### src/rtl/mc_ctrl.sv
// Multi-cycle MIPS controller: FETCH/DECODE/EXEC/MEM/WB sequencing with combinational control outputs.
// Optional feature: define MC_ILLEGAL_TRAP_EN to trap illegal instructions into a sticky HALT state.
module mc_ctrl (
  input  logic       clk,
  input  logic       reset,
  input  logic [5:0] opcode,
  input  logic [5:0] funct,
  input  logic       zero,
  output logic       PCWr,
  output logic       IRWr,
  output logic       RegWr,
  output logic       MemWr,
  output logic [1:0] EOp,
  output logic       ALUSrc,
  output logic [2:0] ALUOp,
  output logic [1:0] RegDst,
  output logic [1:0] WDSel,
  output logic [1:0] NPCOp,
  output logic       instr_done,
  output logic [2:0] state,
  output logic       illegal
);
  typedef enum logic [2:0] {
    S_FETCH  = 3'd0,
    S_DECODE = 3'd1,
    S_EXEC   = 3'd2,
    S_MEM    = 3'd3,
    S_WB     = 3'd4,
    S_HALT   = 3'd5
  } state_t;

  localparam logic [5:0] OP_RTYPE = 6'b000000;
  localparam logic [5:0] OP_ORI   = 6'b001101;
  localparam logic [5:0] OP_LUI   = 6'b001111;
  localparam logic [5:0] OP_LW    = 6'b100011;
  localparam logic [5:0] OP_SW    = 6'b101011;
  localparam logic [5:0] OP_BEQ   = 6'b000100;
  localparam logic [5:0] OP_J     = 6'b000010;
  localparam logic [5:0] FN_ADDU  = 6'b100001;
  localparam logic [5:0] FN_SUBU  = 6'b100011;

  localparam logic [2:0] ALU_ADD  = 3'b000;
  localparam logic [2:0] ALU_SUB  = 3'b001;
  localparam logic [2:0] ALU_OR   = 3'b010;
  localparam logic [2:0] ALU_PASS = 3'b011;

  state_t cur, nxt;

  logic is_addu, is_subu, is_rtype, is_ori, is_lui, is_lw, is_sw, is_beq, is_j, legal;
  assign is_addu  = (opcode == OP_RTYPE) && (funct == FN_ADDU);
  assign is_subu  = (opcode == OP_RTYPE) && (funct == FN_SUBU);
  assign is_rtype = is_addu || is_subu;
  assign is_ori   = (opcode == OP_ORI);
  assign is_lui   = (opcode == OP_LUI);
  assign is_lw    = (opcode == OP_LW);
  assign is_sw    = (opcode == OP_SW);
  assign is_beq   = (opcode == OP_BEQ);
  assign is_j     = (opcode == OP_J);
  assign legal    = is_rtype || is_ori || is_lui || is_lw || is_sw || is_beq || is_j;

  // EXEC-phase ALU/extender selects; MEM and WB keep driving the same values.
  logic [1:0] ex_eop;
  logic       ex_alusrc;
  logic [2:0] ex_aluop;
  always_comb begin
    ex_eop    = 2'b00;
    ex_alusrc = 1'b0;
    ex_aluop  = ALU_ADD;
    if (is_subu) ex_aluop = ALU_SUB;
    if (is_ori) begin
      ex_eop = 2'b01; ex_alusrc = 1'b1; ex_aluop = ALU_OR;
    end
    if (is_lui) begin
      ex_eop = 2'b10; ex_alusrc = 1'b1; ex_aluop = ALU_PASS;
    end
    if (is_lw || is_sw) begin
      ex_eop = 2'b00; ex_alusrc = 1'b1; ex_aluop = ALU_ADD;
    end
    if (is_beq) begin
      ex_eop = 2'b11; ex_alusrc = 1'b0; ex_aluop = ALU_SUB;
    end
  end

  always_ff @(posedge clk or posedge reset) begin
    if (reset) cur <= S_FETCH;
    else       cur <= nxt;
  end

`ifdef MC_ILLEGAL_TRAP_EN
  logic illegal_q;
  always_ff @(posedge clk or posedge reset) begin
    if (reset)                             illegal_q <= 1'b0;
    else if ((cur == S_DECODE) && !legal)  illegal_q <= 1'b1;
  end
  assign illegal = illegal_q;
`else
  assign illegal = 1'b0;
`endif

  always_comb begin
    nxt = S_FETCH;
    case (cur)
      S_FETCH:  nxt = S_DECODE;
      S_DECODE: begin
        if (is_j)       nxt = S_FETCH;
        else if (legal) nxt = S_EXEC;
`ifdef MC_ILLEGAL_TRAP_EN
        else            nxt = S_HALT;
`else
        else            nxt = S_FETCH;
`endif
      end
      S_EXEC: begin
        if (is_beq)             nxt = S_FETCH;
        else if (is_lw || is_sw) nxt = S_MEM;
        else                    nxt = S_WB;
      end
      S_MEM:  nxt = is_sw ? S_FETCH : S_WB;
      S_WB:   nxt = S_FETCH;
`ifdef MC_ILLEGAL_TRAP_EN
      S_HALT: nxt = S_HALT;
`else
      S_HALT: nxt = S_FETCH;
`endif
      default: nxt = S_FETCH;
    endcase
  end

  always_comb begin
    PCWr = 1'b0; IRWr = 1'b0; RegWr = 1'b0; MemWr = 1'b0;
    EOp = 2'b00; ALUSrc = 1'b0; ALUOp = ALU_ADD;
    RegDst = 2'b00; WDSel = 2'b00; NPCOp = 2'b00; instr_done = 1'b0;
    case (cur)
      S_FETCH: begin
        IRWr = 1'b1; PCWr = 1'b1; NPCOp = 2'b00;
      end
      S_DECODE: begin
        EOp = 2'b11;
        if (is_j) begin
          PCWr = 1'b1; NPCOp = 2'b10; instr_done = 1'b1;
        end
`ifndef MC_ILLEGAL_TRAP_EN
        else if (!legal) instr_done = 1'b1;
`endif
      end
      S_EXEC: begin
        EOp = ex_eop; ALUSrc = ex_alusrc; ALUOp = ex_aluop;
        if (is_beq) begin
          NPCOp = 2'b01; PCWr = zero; instr_done = 1'b1;
        end
      end
      S_MEM: begin
        EOp = ex_eop; ALUSrc = ex_alusrc; ALUOp = ex_aluop;
        if (is_sw) begin
          MemWr = 1'b1; instr_done = 1'b1;
        end
      end
      S_WB: begin
        EOp = ex_eop; ALUSrc = ex_alusrc; ALUOp = ex_aluop;
        RegWr = 1'b1; instr_done = 1'b1;
        RegDst = is_rtype ? 2'b01 : 2'b00;
        WDSel  = is_lw ? 2'b01 : 2'b00;
      end
      default: ;
    endcase
    // Reset already holds cur at FETCH; this also silences the FETCH enables.
    if (reset) begin
      PCWr = 1'b0; IRWr = 1'b0; RegWr = 1'b0; MemWr = 1'b0;
      EOp = 2'b00; ALUSrc = 1'b0; ALUOp = ALU_ADD;
      RegDst = 2'b00; WDSel = 2'b00; NPCOp = 2'b00; instr_done = 1'b0;
    end
  end

  assign state = cur;
endmodule

### config.mk
export PLATFORM = ihp-sg13g2
export DESIGN_NAME = mc_ctrl
export DESIGN_NICKNAME = d
export VERILOG_FILES = /design/src/rtl/mc_ctrl.sv
export SDC_FILE = /design/constraint.sdc
export NUM_CORES = 1
export LEC_CHECK = 0
export ABC_AREA = 1
export BUFFER_PORTS_ARGS = -buffer_cell sg13g2_buf_2
export CAP_MARGIN = 20
export CORE_AREA = 22 22 85 88
export DETAILED_ROUTE_END_ITERATION = 12
export DIE_AREA = 0 0 107 110
export PLACE_DENSITY = 0.56
export SETUP_SLACK_MARGIN = 0.05
export SYNTH_ARGS = -nofsm -noshare
export SYNTH_HDL_FRONTEND = slang
export SYNTH_SLANG_ARGS = --single-unit
### constraint.sdc
create_clock -name clk -period 0.9 [get_ports clk]
set_input_delay 0.18 -clock clk [delete_from_list [all_inputs] [get_ports clk]]
set_output_delay 0.18 -clock clk [all_outputs]
set_load 0.005 [all_outputs]
Yosys cells after proc, flatten, opt, wreduce, memory -nomap -nowiden:

Cells that the tools add are included.

* equality and inequality tests: 12
* mux-type cells: 51
* reduce and logical (&&, ||, !) cells: 13

Operators with widths (number)
* 1-bit 2-to-1 mux: 27
* 3-bit 2-to-1 mux: 9
* 6-bit equality test (second input constant): 4
* 2-bit 2-to-1 mux: 10
* 6-bit by 4-bit equality test with 1-bit output (second input constant): 2
* 3-bit one-hot mux with 4 select lines: 1
* 1-bit logical OR: 8
* 2-bit one-hot mux with 2 select lines: 2
* 3-bit by 2-bit equality test with 1-bit output (second input constant): 2
* 6-bit by 2-bit equality test with 1-bit output (second input constant): 1
* 6-bit by 3-bit equality test with 1-bit output (second input constant): 1
* 6-bit zero test: 1
* 1-bit one-hot mux with 4 select lines: 1
* 3-bit by 1-bit equality test with 1-bit output (second input constant): 1
* 3-bit equality test (second input constant): 1
* 3-bit zero test: 1
* 1-bit one-hot mux with 3 select lines: 1
* 3-bit OR reduction: 1
* 1-bit logical AND: 2

* bits in registers: 3
* input bits: 15
* output and inout port bits: 21
* logic and storage cells: 77

Logic depth before layout (Yosys ltp):

Gate-level depths: netlist (run 1).

* depth after elaboration: 13
* depth in mapped cells: 9
* depth with buffers taken out: 9

Worst setup path before layout (run 1):

OpenSTA, ideal clock, no wires.

* kind: reg-to-output
* start point: reg cur[0] (netlist: state[0])
* end point: out PCWr
* arrival time: 0.692 ns
* data required time: 0.720 ns
* path slack: 0.028 ns
* cell stages (with the launch flop): 7
* path buffers: 0
* cell sequence: dfrbpq_1 -> inv_2 -> nor3_1 -> and2_1 -> nor2b_1 -> nor2_1 -> nand2_1

* longest elaborated chain between the ends: 3
* elaborated cells between the ends (all ways): 5
* those cells by class: eq/ne: 2; mux: 2; reduce/logical: 1

RTL lines
* start, declared: line 47 `state_t cur, nxt;`
* start signal, assigned: line 86 `else cur <= nxt;`
* 3-bit by 2-bit equality test with 1-bit output (tied with other cells): line 133 `case (cur)`
* 1-bit one-hot mux with 3 select lines (*): line 133
* 1-bit 2-to-1 mux (*): line 167 `if (reset) begin`
* end, declared: line 9 `output logic PCWr,`

Every way passes the cells marked *; elsewhere a longest branch is shown, timed or not.

Worst setup path after layout (run 1):

* start point: reg cur[1] (netlist: state[1])
* end point: out ALUOp[0]

* longest elaborated chain between the ends: 4
* elaborated cells between the ends (all ways): 6
* those cells by class: eq/ne: 3; mux: 2; reduce/logical: 1

RTL lines
* 3-bit by 2-bit equality test with 1-bit output / 3-bit equality test (equally long branches): line 133
* 3-bit OR reduction (no source line) (*)
* 3-bit 2-to-1 mux (*): line 133
* 3-bit 2-to-1 mux (*): line 167
* end, declared: line 15 `output logic [2:0] ALUOp,`

Marked as above.

==> results of run 1 <==
-- kinds of logic (layout without fill, tap and decap cells) --
kind of cell / after synthesis / after routing
flip-flops: 3 / 3
buffers and inverters: 23 / 97
AND/OR/NAND/NOR: 64 / 64
AO/OA/AOI/OAI: 3 / 3
other: 1 / 4
-- worst max-delay path by stage --
stage	endpoint	slack, ns	cells past startpoint
after floorplan	ALUOp[0]	0.05	7
after global placement	instr_done	-0.10	9
after detailed placement	instr_done	-0.12	8
after CTS	ALUOp[0]	-0.18	6
after global routing	ALUOp[0]	-0.26	7
final	ALUOp[0]	-0.19	8
-- synth_stat cells --
| master | instances | area (µm²) |
|---|---|---|
| sg13g2_nand2b_1 | 1 | 9.072 |
| sg13g2_nand2_1 | 21 | 152.4 |
| sg13g2_inv_1 | 15 | 81.65 |
| sg13g2_nand2_2 | 3 | 32.66 |
| sg13g2_nand3_1 | 10 | 90.72 |
| sg13g2_and2_1 | 1 | 9.072 |
| sg13g2_nand2b_2 | 1 | 14.52 |
| sg13g2_nand3b_1 | 1 | 12.70 |
| sg13g2_nor2_2 | 4 | 43.55 |
| sg13g2_nor3_1 | 2 | 18.14 |
| sg13g2_nand4_1 | 1 | 10.89 |
| sg13g2_a21oi_1 | 1 | 9.072 |
| sg13g2_nor2_1 | 14 | 101.6 |
| sg13g2_inv_2 | 3 | 21.77 |
| sg13g2_dfrbpq_1 | 3 | 147.0 |
| sg13g2_buf_1 | 4 | 29.03 |
| sg13g2_tielo | 1 | 7.258 |
| sg13g2_nor2b_2 | 2 | 25.40 |
| sg13g2_o21ai_1 | 2 | 18.14 |
| sg13g2_nor2b_1 | 2 | 18.14 |
| sg13g2_inv_4 | 1 | 10.89 |
| sg13g2_nor3_2 | 1 | 16.33 |
-- critical path, cell delays in order (launching register included) --
cell and delay (ns):
sg13g2_dfrbpq_2 0.21, sg13g2_nor2_2 0.06, sg13g2_nand3_1 0.13, sg13g2_nand2_2 0.11, sg13g2_inv_2 0.05, sg13g2_nor2b_2 0.05, sg13g2_nand2b_2 0.04, sg13g2_nand3_1 0.04
sg13g2_buf_2 0.08
-- metrics by stage --
stage / util [%] / std cells / hold slack [ns]
2_1_floorplan: - / 97 / 0.3171
3_3_place_gp: 34.67 / 157 / 0.3740
3_5_place_dp: 34.67 / 157 / 0.3760
4_1_cts: 38.89 / 171 / 0.3727
5_1_grt: 39.47 / 171 / 0.3645
6_report: 39.47 / 171 / 0.3723
-- layer usage --
| layer | GRT usage, % | share of wire [%] |
|---|---|---|
| Metal2 | 9.804 | 58 |
| Metal3 | 5.414 | 40 |
| Metal4 | 0.1225 | 1.7 |
| Metal5 | 0 | 0 |
-- timing repair --
action,4_1_cts,5_1_grt
setup endpoints to repair,14,15
setup buffers,10,3
resized for setup,18,7
pin swaps,11,6
hold endpoints to repair,0,0
-- where the power goes --
part,total (µW),switching [µW],internal (µW)
Combinational,417,196,221
Sequential,248,21.8,226
Clock,120,51.1,68.5
Total,785,269,516
-- final cells by class --
cell class | count | area (µm²)
clock buffers | 3 | 27.22
clock inverters | 1 | 5.443
fillers | 293 | 2446
inverters | 19 | 121.6
multi-input cells | 67 | 662.3
flip-flops and latches | 3 | 152.4
tie cells | 4 | 29.03
repair buffers | 74 | 596.9
==> flow_results.org, run 1 <==
** CTS
- Insertion delay of the later-clocked pin in the worst-skew pair :: 0.14 ns
- After clock tree synthesis, the clock-pin slew on the worst setup and hold paths is 0.04 ns.
- CTS saw 3 sinks.
- Clock tree synthesis selected as its root buffer the cell sg13g2_buf_2.
- CTS H-Tree Depth :: 1
- No sink is reached through more buffers than the 2 on the longest clock path.
- TritonCTS built the clock tree.
- Counting the buffers created by CTS gives 3.
- CTS Hold Buffers Added :: 0

** Yosys
- Of the post-synthesis cell area, the part taken by muxes is 0%.
- Syn Inst Count :: 94
- Number of storage elements in the synthesis netlist :: 3
- Summing the areas of all and, or, nand and nor instances in the mapped netlist gives 63.09% of the synthesized area.
- Number of distinct library cells after synthesis :: 22
- The synthesized netlist devotes 3.093% of its cell area to compound gates.
- Combinational family with the most area after synthesis :: simple AND/OR/NAND/NOR gates
- The cell area that synthesis handed to floorplanning was 880.0 µm².
- Total of warnings raised by yosys :: 1
- A synthesized cell averages 9.362 µm².
- Seq/Total Area, Yosys :: 16.70%
- After Yosys synthesis, XOR and XNOR cells account for 0% of the synthesized area.

** Critical path
- The worst setup path is captured at an output port.
- The startpoint identified for the worst register-to-register timing path is state[2].
- The worst register-to-register path ends at state[2].
- For the worst flop-to-flop path, the logic depth is 8.
- The worst setup path is launched from a register.
- Reg2reg setup slack :: 0.13 ns
- Of all nets on the critical path, the largest fanout is 5.
- Crit. Startpoint :: state[1]
- Data on the critical path arrives at its endpoint at 0.91 ns.
- At the worst endpoint, the required time is 0.72 ns.
- Type of the worst setup path :: register to output port

** STA
- Setup slack on the critical path of the routed design comes to -0.1857 ns.
- The max-fanout violation count was 0.
- Based on the critical path, the design can be clocked at up to 921.1 MHz.
- The number of slew-limit violations in the final report came to 0.
- Setup Viol. Count Final :: 13
- Setup TNS :: -1.850 ns
- At the pin with the least slew margin, the transition time is 0.1522 ns.
- Min Tclk post-route :: 1.086 ns
- Setup repair after global routing missed its margin :: yes
- The worst pin sits at a relative slew slack of 93.93%.
- Share of the cycle needed by the critical path after routing :: 120.6%
- Endpoints failing hold :: 0
- Between clock sinks in the finished design, the worst skew comes to 0.003524 ns.

** Floorplan
- Tap insertion was completed with 0 tapcells.
- The floorplan has 17 rows.
- In this run the standard cell core region covers 0.004041 mm².
- The die is 107 µm wide.
- Initial standard-cell utilization of the core :: 21.78%
- Full die area :: 0.01177 mm²
- Number of primary I/O pins :: 36
- Die Ht :: 110 µm

** Power
- Overall power consumption :: 785.1 µW
- The analysis attributes to cell leakage a power of 0.1565 µW.
- Total power per unit cell area :: 492.2 mW/mm²
- Worst vdd rail ir drop :: 0.002613 V

** Route
- Post-DR vias/cell :: 4.275
- Summed over all nets, wire length on Metal4 after detailed routing comes to 52 µm.
- Number of iterations in the first detailed-routing pass :: 3
- Detailed routing inserted a total of 731 vias.
- Metal3 WL post-DR :: 1.244 mm
- In the final routing, the length of wire on Metal2 measures 1.789 mm.
- The count of nets left with antenna violations once routing finished came out at 0.
- The routed design has 3.087 mm of wire.
- Dividing the detail-routed wire length by the instance count gives 18.05 µm.
- Number of DRC violations after detailed-routing iteration 0 :: 29
- Total DRC errors in the routed layout :: 0

** Finish
- Commonest non-fill, non-tap cell in the layout :: sg13g2_buf_1
- The register with the most flip-flops in the layout has 3 of them.
- Ratio of cells with drive above 1 in the final layout :: 44.44%
- From synthesis to final layout, the design area changed by 81.24%.
- The number of antenna diodes in the final layout is 0.
- Net count reported at finish :: 187
- In the layout the commonest cells are 41 x sg13g2_buf_1, 36 x sg13g2_buf_2, 14 x sg13g2_inv_1, 14 x sg13g2_nand2_1, 11 x sg13g2_nor2_2.
- The finished cells cover 0.001595 mm².

** Hold path
- Hold Path Class :: input pin to asynchronous set/reset pin

** Global routing
- Wire length of the first global-routing pass :: 4.766 mm
- Largest net degree at the start of global routing :: 6
- Number of antenna violations at the first check in global routing :: 0
- Global routing finished with a remaining overflow of 0.
- GRT Total Usage :: 3.711%
- Via count of the first global-routing pass :: 773

** Placement
- The wire-length estimate of the detail-placed layout is 2.544 mm.
- Before CTS, the worst setup slack after placement is -0.1153 ns.
- Last weighted congestion value of the routability-driven placer :: 0.5152
- Post-DP Area :: 0.001401 mm²
- The count of buffers added on input and output ports is 31.

** Outcome
- Violated checks :: negative setup slack
- Run status :: finished, violations left

** Run
- Count of maximum capacitance violations :: 0
(Power assumes the default switching activity.)
==> run 2: changes to the inputs <==
--- a/config.mk
+++ b/config.mk
@@ -5,13 +5,13 @@
 export SDC_FILE = /design/constraint.sdc
 export NUM_CORES = 1
 export LEC_CHECK = 0
-export ABC_AREA = 1
 export BUFFER_PORTS_ARGS = -buffer_cell sg13g2_buf_2
 export CAP_MARGIN = 20
 export CORE_AREA = 22 22 85 88
+export CTS_BUF_LIST = sg13g2_buf_4
 export DETAILED_ROUTE_END_ITERATION = 12
 export DIE_AREA = 0 0 107 110
-export PLACE_DENSITY = 0.56
+export PLACE_DENSITY = 0.55
 export SETUP_SLACK_MARGIN = 0.05
 export SYNTH_ARGS = -nofsm -noshare
 export SYNTH_HDL_FRONTEND = slang
==> run 2 against run 1 <==
The run still ends with negative setup slack unresolved. Sequential power hardly changed. Sequential cell count stayed put. Routed wire length is 4.3% higher. Combinational power is 3% higher. Cell area is 8.1% higher. Clock power is 39% higher. First-iteration DRC count is 14% lower. Non-clock buffer count is 6 higher. Maximum frequency is 7.9% lower. Largest cell class is now buffers. Largest power group unchanged. Highest routed layer unchanged.
==> flow_results.org, run 2 <==
** STA
- Largest clock skew in the final design :: 0.0004631 ns (was 0.003524 ns)
- Setup TNS :: -2.970 ns (was -1.850 ns)
- Setup repair after global routing missed its margin: yes (unchanged).
- The max-slew headroom at the worst pin was 91.39% (was 93.93%).
- The final number of setup-violating endpoints was 15 (was 13).
- Share of the cycle needed by the critical path after routing :: 131.0% (was 120.6%)
- The measured slew at the worst slew-check pin came to 0.2159 ns (was 0.1522 ns).
- Maximum clock frequency :: 848.5 MHz (was 921.1 MHz)
- The max-fanout violation count is 0 (unchanged).
- The final hold slack is 0.3697 ns (was 0.3723 ns).
- Final-report max-slew violation count :: 0 (unchanged)
- The minimum clock period was 1.179 ns (was 1.086 ns).
- Setup slack of the critical path after layout :: -0.2786 ns (was -0.1857 ns)
- The number of hold violations in the final report was 0 (unchanged).

** Route
- Number of iterations in the first detailed-routing pass :: 4 (was 3)
- The via density per instance was 4.761 (was 4.275).
- ANT nets after route :: 0 (unchanged)
- The number of DRC violations after detailed-routing iteration 0 was 25 (was 29).
- Wire per inst :: 20.25 µm (was 18.05 µm)
- Total DRC errors in the routed layout :: 0 (unchanged)
- Final wirelength :: 3.219 mm (was 3.087 mm)
- Routed vias :: 757 (was 731)

** Floorplan
- The number of rows in the core area was 17 (unchanged).
- The horizontal die dimension is 107 µm (unchanged).
- Full die area :: 0.01177 mm² (unchanged)
- The starting utilization of the core area was 20.88% (was 21.78%).
- The vertical die dimension was 110 µm (unchanged).
- Tap Count :: 0 (unchanged)
- The area of the core was 0.004041 mm² (unchanged).
- Number of primary I/O pins :: 36 (unchanged)

** Critical path
- Worst Setup End Kind :: output port (unchanged)
- The arrival time of data at the critical path endpoint was 1.00 ns (was 0.91 ns).
- Crit Reg-Reg Startpoint :: state[1] (was state[2])
- The minimum setup slack among reg-to-reg paths was -0.02 ns (was 0.13 ns).
- The worst path buffer plus inverter count was 3 (was 2).
- The cell type of the slowest stage on the worst timing path is sg13g2_dfrbpq_2 (unchanged).
- The worst reg2reg path endpoint is state[1] (was state[2]).
- Type of the worst setup path :: register to output port (unchanged)
- The largest incremental delay on the critical path was 0.20 ns (was 0.21 ns).
- Cell count of the worst reg-to-reg path :: 7 (was 8)
- Required time of the worst setup path :: 0.72 ns (about the same)
- Cells along the critical path :: nand2b_1 > o21ai_1 > buf_1 > nand2_1 > buf_1 > a21oi_2 > buf_2 (was nor2_2 > nand3_1 > nand2_2 > inv_2 > nor2b_2 > nand2b_2 > nand3_1 > buf_2)
- Top delay family on crit path :: buffers and inverters (was simple AND/OR/NAND/NOR gates)
- The cell occurring most often along the worst timing path is sg13g2_buf_1 (was sg13g2_nand3_1).
- Nature of the critical path startpoint :: register (unchanged)
- The maximum fanout along the worst path was 5 (unchanged).

** Global routing
- Number of antenna violations at the first check in global routing :: 0 (unchanged)
- Largest net degree at the start of global routing :: 8 (was 6)
- The overall global routing resource usage came to 3.828% (was 3.711%).
- Wire length of the first global-routing pass :: 4.852 mm (was 4.766 mm)
- Via count of the first global-routing pass :: 762 (was 773)
- The global route total overflow is 0 (unchanged).

** Finish
- Most frequent cells in the layout :: 38 x sg13g2_buf_1, 34 x sg13g2_buf_2 (was 41 x sg13g2_buf_1, 36 x sg13g2_buf_2, 14 x sg13g2_inv_1, 14 x sg13g2_nand2_1, 11 x sg13g2_nor2_2)
- Number of flip-flops in the largest register :: 3 (unchanged)
- Final Instance Count excl. Fillers :: 159 (was 171)
- The layout cell share with drive strength beyond 1 was 40.88% (was 44.44%).
- The final net count came to 175 (was 187).
- Area growth from synthesis to final layout :: 104.3% (was 81.24%)
- The area of all placed cells without fillers was 0.001724 mm² (was 0.001595 mm²).
- Commonest non-fill, non-tap cell in the layout :: sg13g2_buf_1 (unchanged)
- Diode count :: 0 (unchanged)
- Utilization after layout :: 42.66% (was 39.47%)

** Yosys
- The number of synthesized register bits was 3 (unchanged).
- The top cell type by total area after synthesis is sg13g2_dfrbpq_1 (was sg13g2_nand2_1).
- Seq/Total Area, Yosys :: 17.42% (was 16.70%)
- Leading post-synthesis cells by instance count :: 7 x sg13g2_nor2_1, 6 x sg13g2_inv_1, 6 x sg13g2_nand2b_1, 6 x sg13g2_o21ai_1 (was 21 x sg13g2_nand2_1, 15 x sg13g2_inv_1, 14 x sg13g2_nor2_1, 10 x sg13g2_nand3_1)
- The most instantiated flip-flop cell in the synthesis netlist was sg13g2_dfrbpq_1 (unchanged).
- The share of the synthesized area in the top cell type is 17.42% (was 17.32%).
- The number of distinct library cells after synthesis was 25 (was 22).
- The library cell with the highest instance count after synthesis is sg13g2_nor2_1 (was sg13g2_nand2_1).
- Leading cell types by total area after synthesis :: sg13g2_dfrbpq_1 17%, sg13g2_nand2b_1 6.5%, sg13g2_o21ai_1 6.5% (was sg13g2_nand2_1 17%, sg13g2_dfrbpq_1 17%, sg13g2_nor2_1 12%)
- Mapped Avg Cell Area :: 10.96 µm² (was 9.362 µm²)
- Post-Synthesis Cell Area :: 843.7 µm² (was 880.0 µm²)
- Syn Inst Count :: 77 (was 94)
- The number of warnings printed during yosys synthesis was 1 (unchanged).

** CTS
- The number of buffers between clock root and the deepest sink was 2 (unchanged).
- The number of buffers created by CTS came to 3 (unchanged).
- The number of clock sinks is 3 (unchanged).
- The number of buffers added to fix hold violations after cts was 0 (unchanged).
- The clock-pin slew reported for the worst setup and hold paths after clock tree synthesis came to 0.03 ns (was 0.04 ns).
- TritonCTS clock tree :: done (unchanged)
- Insertion delay of the later-clocked pin in the worst-skew pair :: 0.15 ns (was 0.14 ns)
- The count of H-tree levels built during CTS was 1 (unchanged).
- The cell at the root of the clock tree was sg13g2_buf_4 (was sg13g2_buf_2).

** Outcome
- Violated checks: negative setup slack (unchanged).
- Run status: finished, violations left (unchanged).

** Power
- The sequential cell fraction of total power is 29.6% (was 31.6%).
- Proportion of power drawn by combinational gates :: 50.7% (was 53.1%)
- The switching share of total power is 29.57% (was 34.27%).
- The maximum vdd ir drop was 0.002188 V (was 0.002613 V).
- Clock network fraction of design power :: 19.7% (was 15.3%)
- Cell-internal power :: 595.8 µW (was 515.9 µW)
- Total power per unit cell area :: 490.9 mW/mm² (was 492.2 mW/mm²)
- The static leakage was 0.1519 µW (was 0.1565 µW).
- The switching power summed over all nets was 250.2 µW (was 269.0 µW).

** Placement
- The port buffer count came to 31 (unchanged).
- Total placed cells including tap cells :: 146 (was 157)
- The instance area at placement came to 0.001408 mm² (was 0.001401 mm²).
- Post-DP HPWL :: 2.636 mm (was 2.544 mm)
- Last weighted congestion value of the routability-driven placer :: 0.5343 (was 0.5152)

** Run
- The number of violations of the max-capacitance limit was 0 (unchanged).

** Hold path
- The worst hold path terminates at state[2].
- The startpoint identified for the worst hold timing path is opcode[2].
- Hold Path Class :: input pin to register (was input pin to asynchronous set/reset pin)
- The worst hold path passes through 4 cells.
## run 2: layer usage
| metal | wire length, µm | global-route usage, % | up-vias |
|---|---|---|---|
| Metal1 | - | - | 425 |
| Metal5 | 0 | 0 | - |
| Metal3 | 1198 | 5.159 | 16 |
| Metal2 | 1954 | 10.78 | 316 |
| Metal4 | 66 | 0 | 0 |
## run 2: kinds of logic (layout without fill, tap and decap cells)
logic type	Yosys count	after routing	share of synthesized area, %
other	1	4	0.8602
AO/OA/AOI/OAI	14	14	17.42
flip-flops	3	3	17.42
AND/OR/NAND/NOR	48	48	55.91
buffers and inverters	11	90	8.387
## run 2: worst min-delay path: cells and delay by family
kind,cells,cell delay [ns]
buffers and inverters,2,0.16
AOI/OAI and AO/OA,2,0.16
## run 2: final cells by class
type,count,area [µm²]
Clock buffer,3,43.55
Clock inverter,1,5.443
Fill cell,280,2317
Inverter,6,34.47
Multi-Input combinational cell,62,691.3
Sequential cell,3,152.4
Tie cell,4,29.03
Timing Repair Buffer,80,767.5
## run 2: power groups by stage
stage	logic, µW	registers (µW)	clock network, µW
2_1_floorplan	163	230	0
3_3_place_gp	332	239	0
3_5_place_dp	337	239	0
4_1_cts	404	249	171
5_1_grt	472	254	188
6_report	429	251	167
## run 2: repair_timing
| action | 4_1_cts | 5_1_grt |
|---|---|---|
| gates resized for setup | 22 | 9 |
| pin swaps | 14 | 10 |
| setup buffers | 4 | 6 |
| hold endpoints to repair | 0 | 0 |
| setup endpoints to repair | 15 | 16 |
## run 2: how the worst max path moves through the flow
stage / startpoint / end / slack (ns) / cells after the start
after floorplan: state[1] / PCWr / -0.04 / 4
after global placement: opcode[3] / ALUOp[0] / -0.25 / 7
after detailed placement: opcode[3] / PCWr / -0.25 / 7
after CTS: state[1] / EOp[0] / -0.27 / 6
after global routing: state[1] / EOp[0] / -0.38 / 5
final: state[1] / ALUOp[0] / -0.28 / 7
## run 2: stage by stage
step	worst slack (ns)	power, µW
floorplan	-0.04370	392.4
global placement	-0.2480	570.4
detailed placement	-0.2486	576.4
CTS	-0.2741	824.1
finish	-0.2786	846.1
global route	-0.3816	912.8
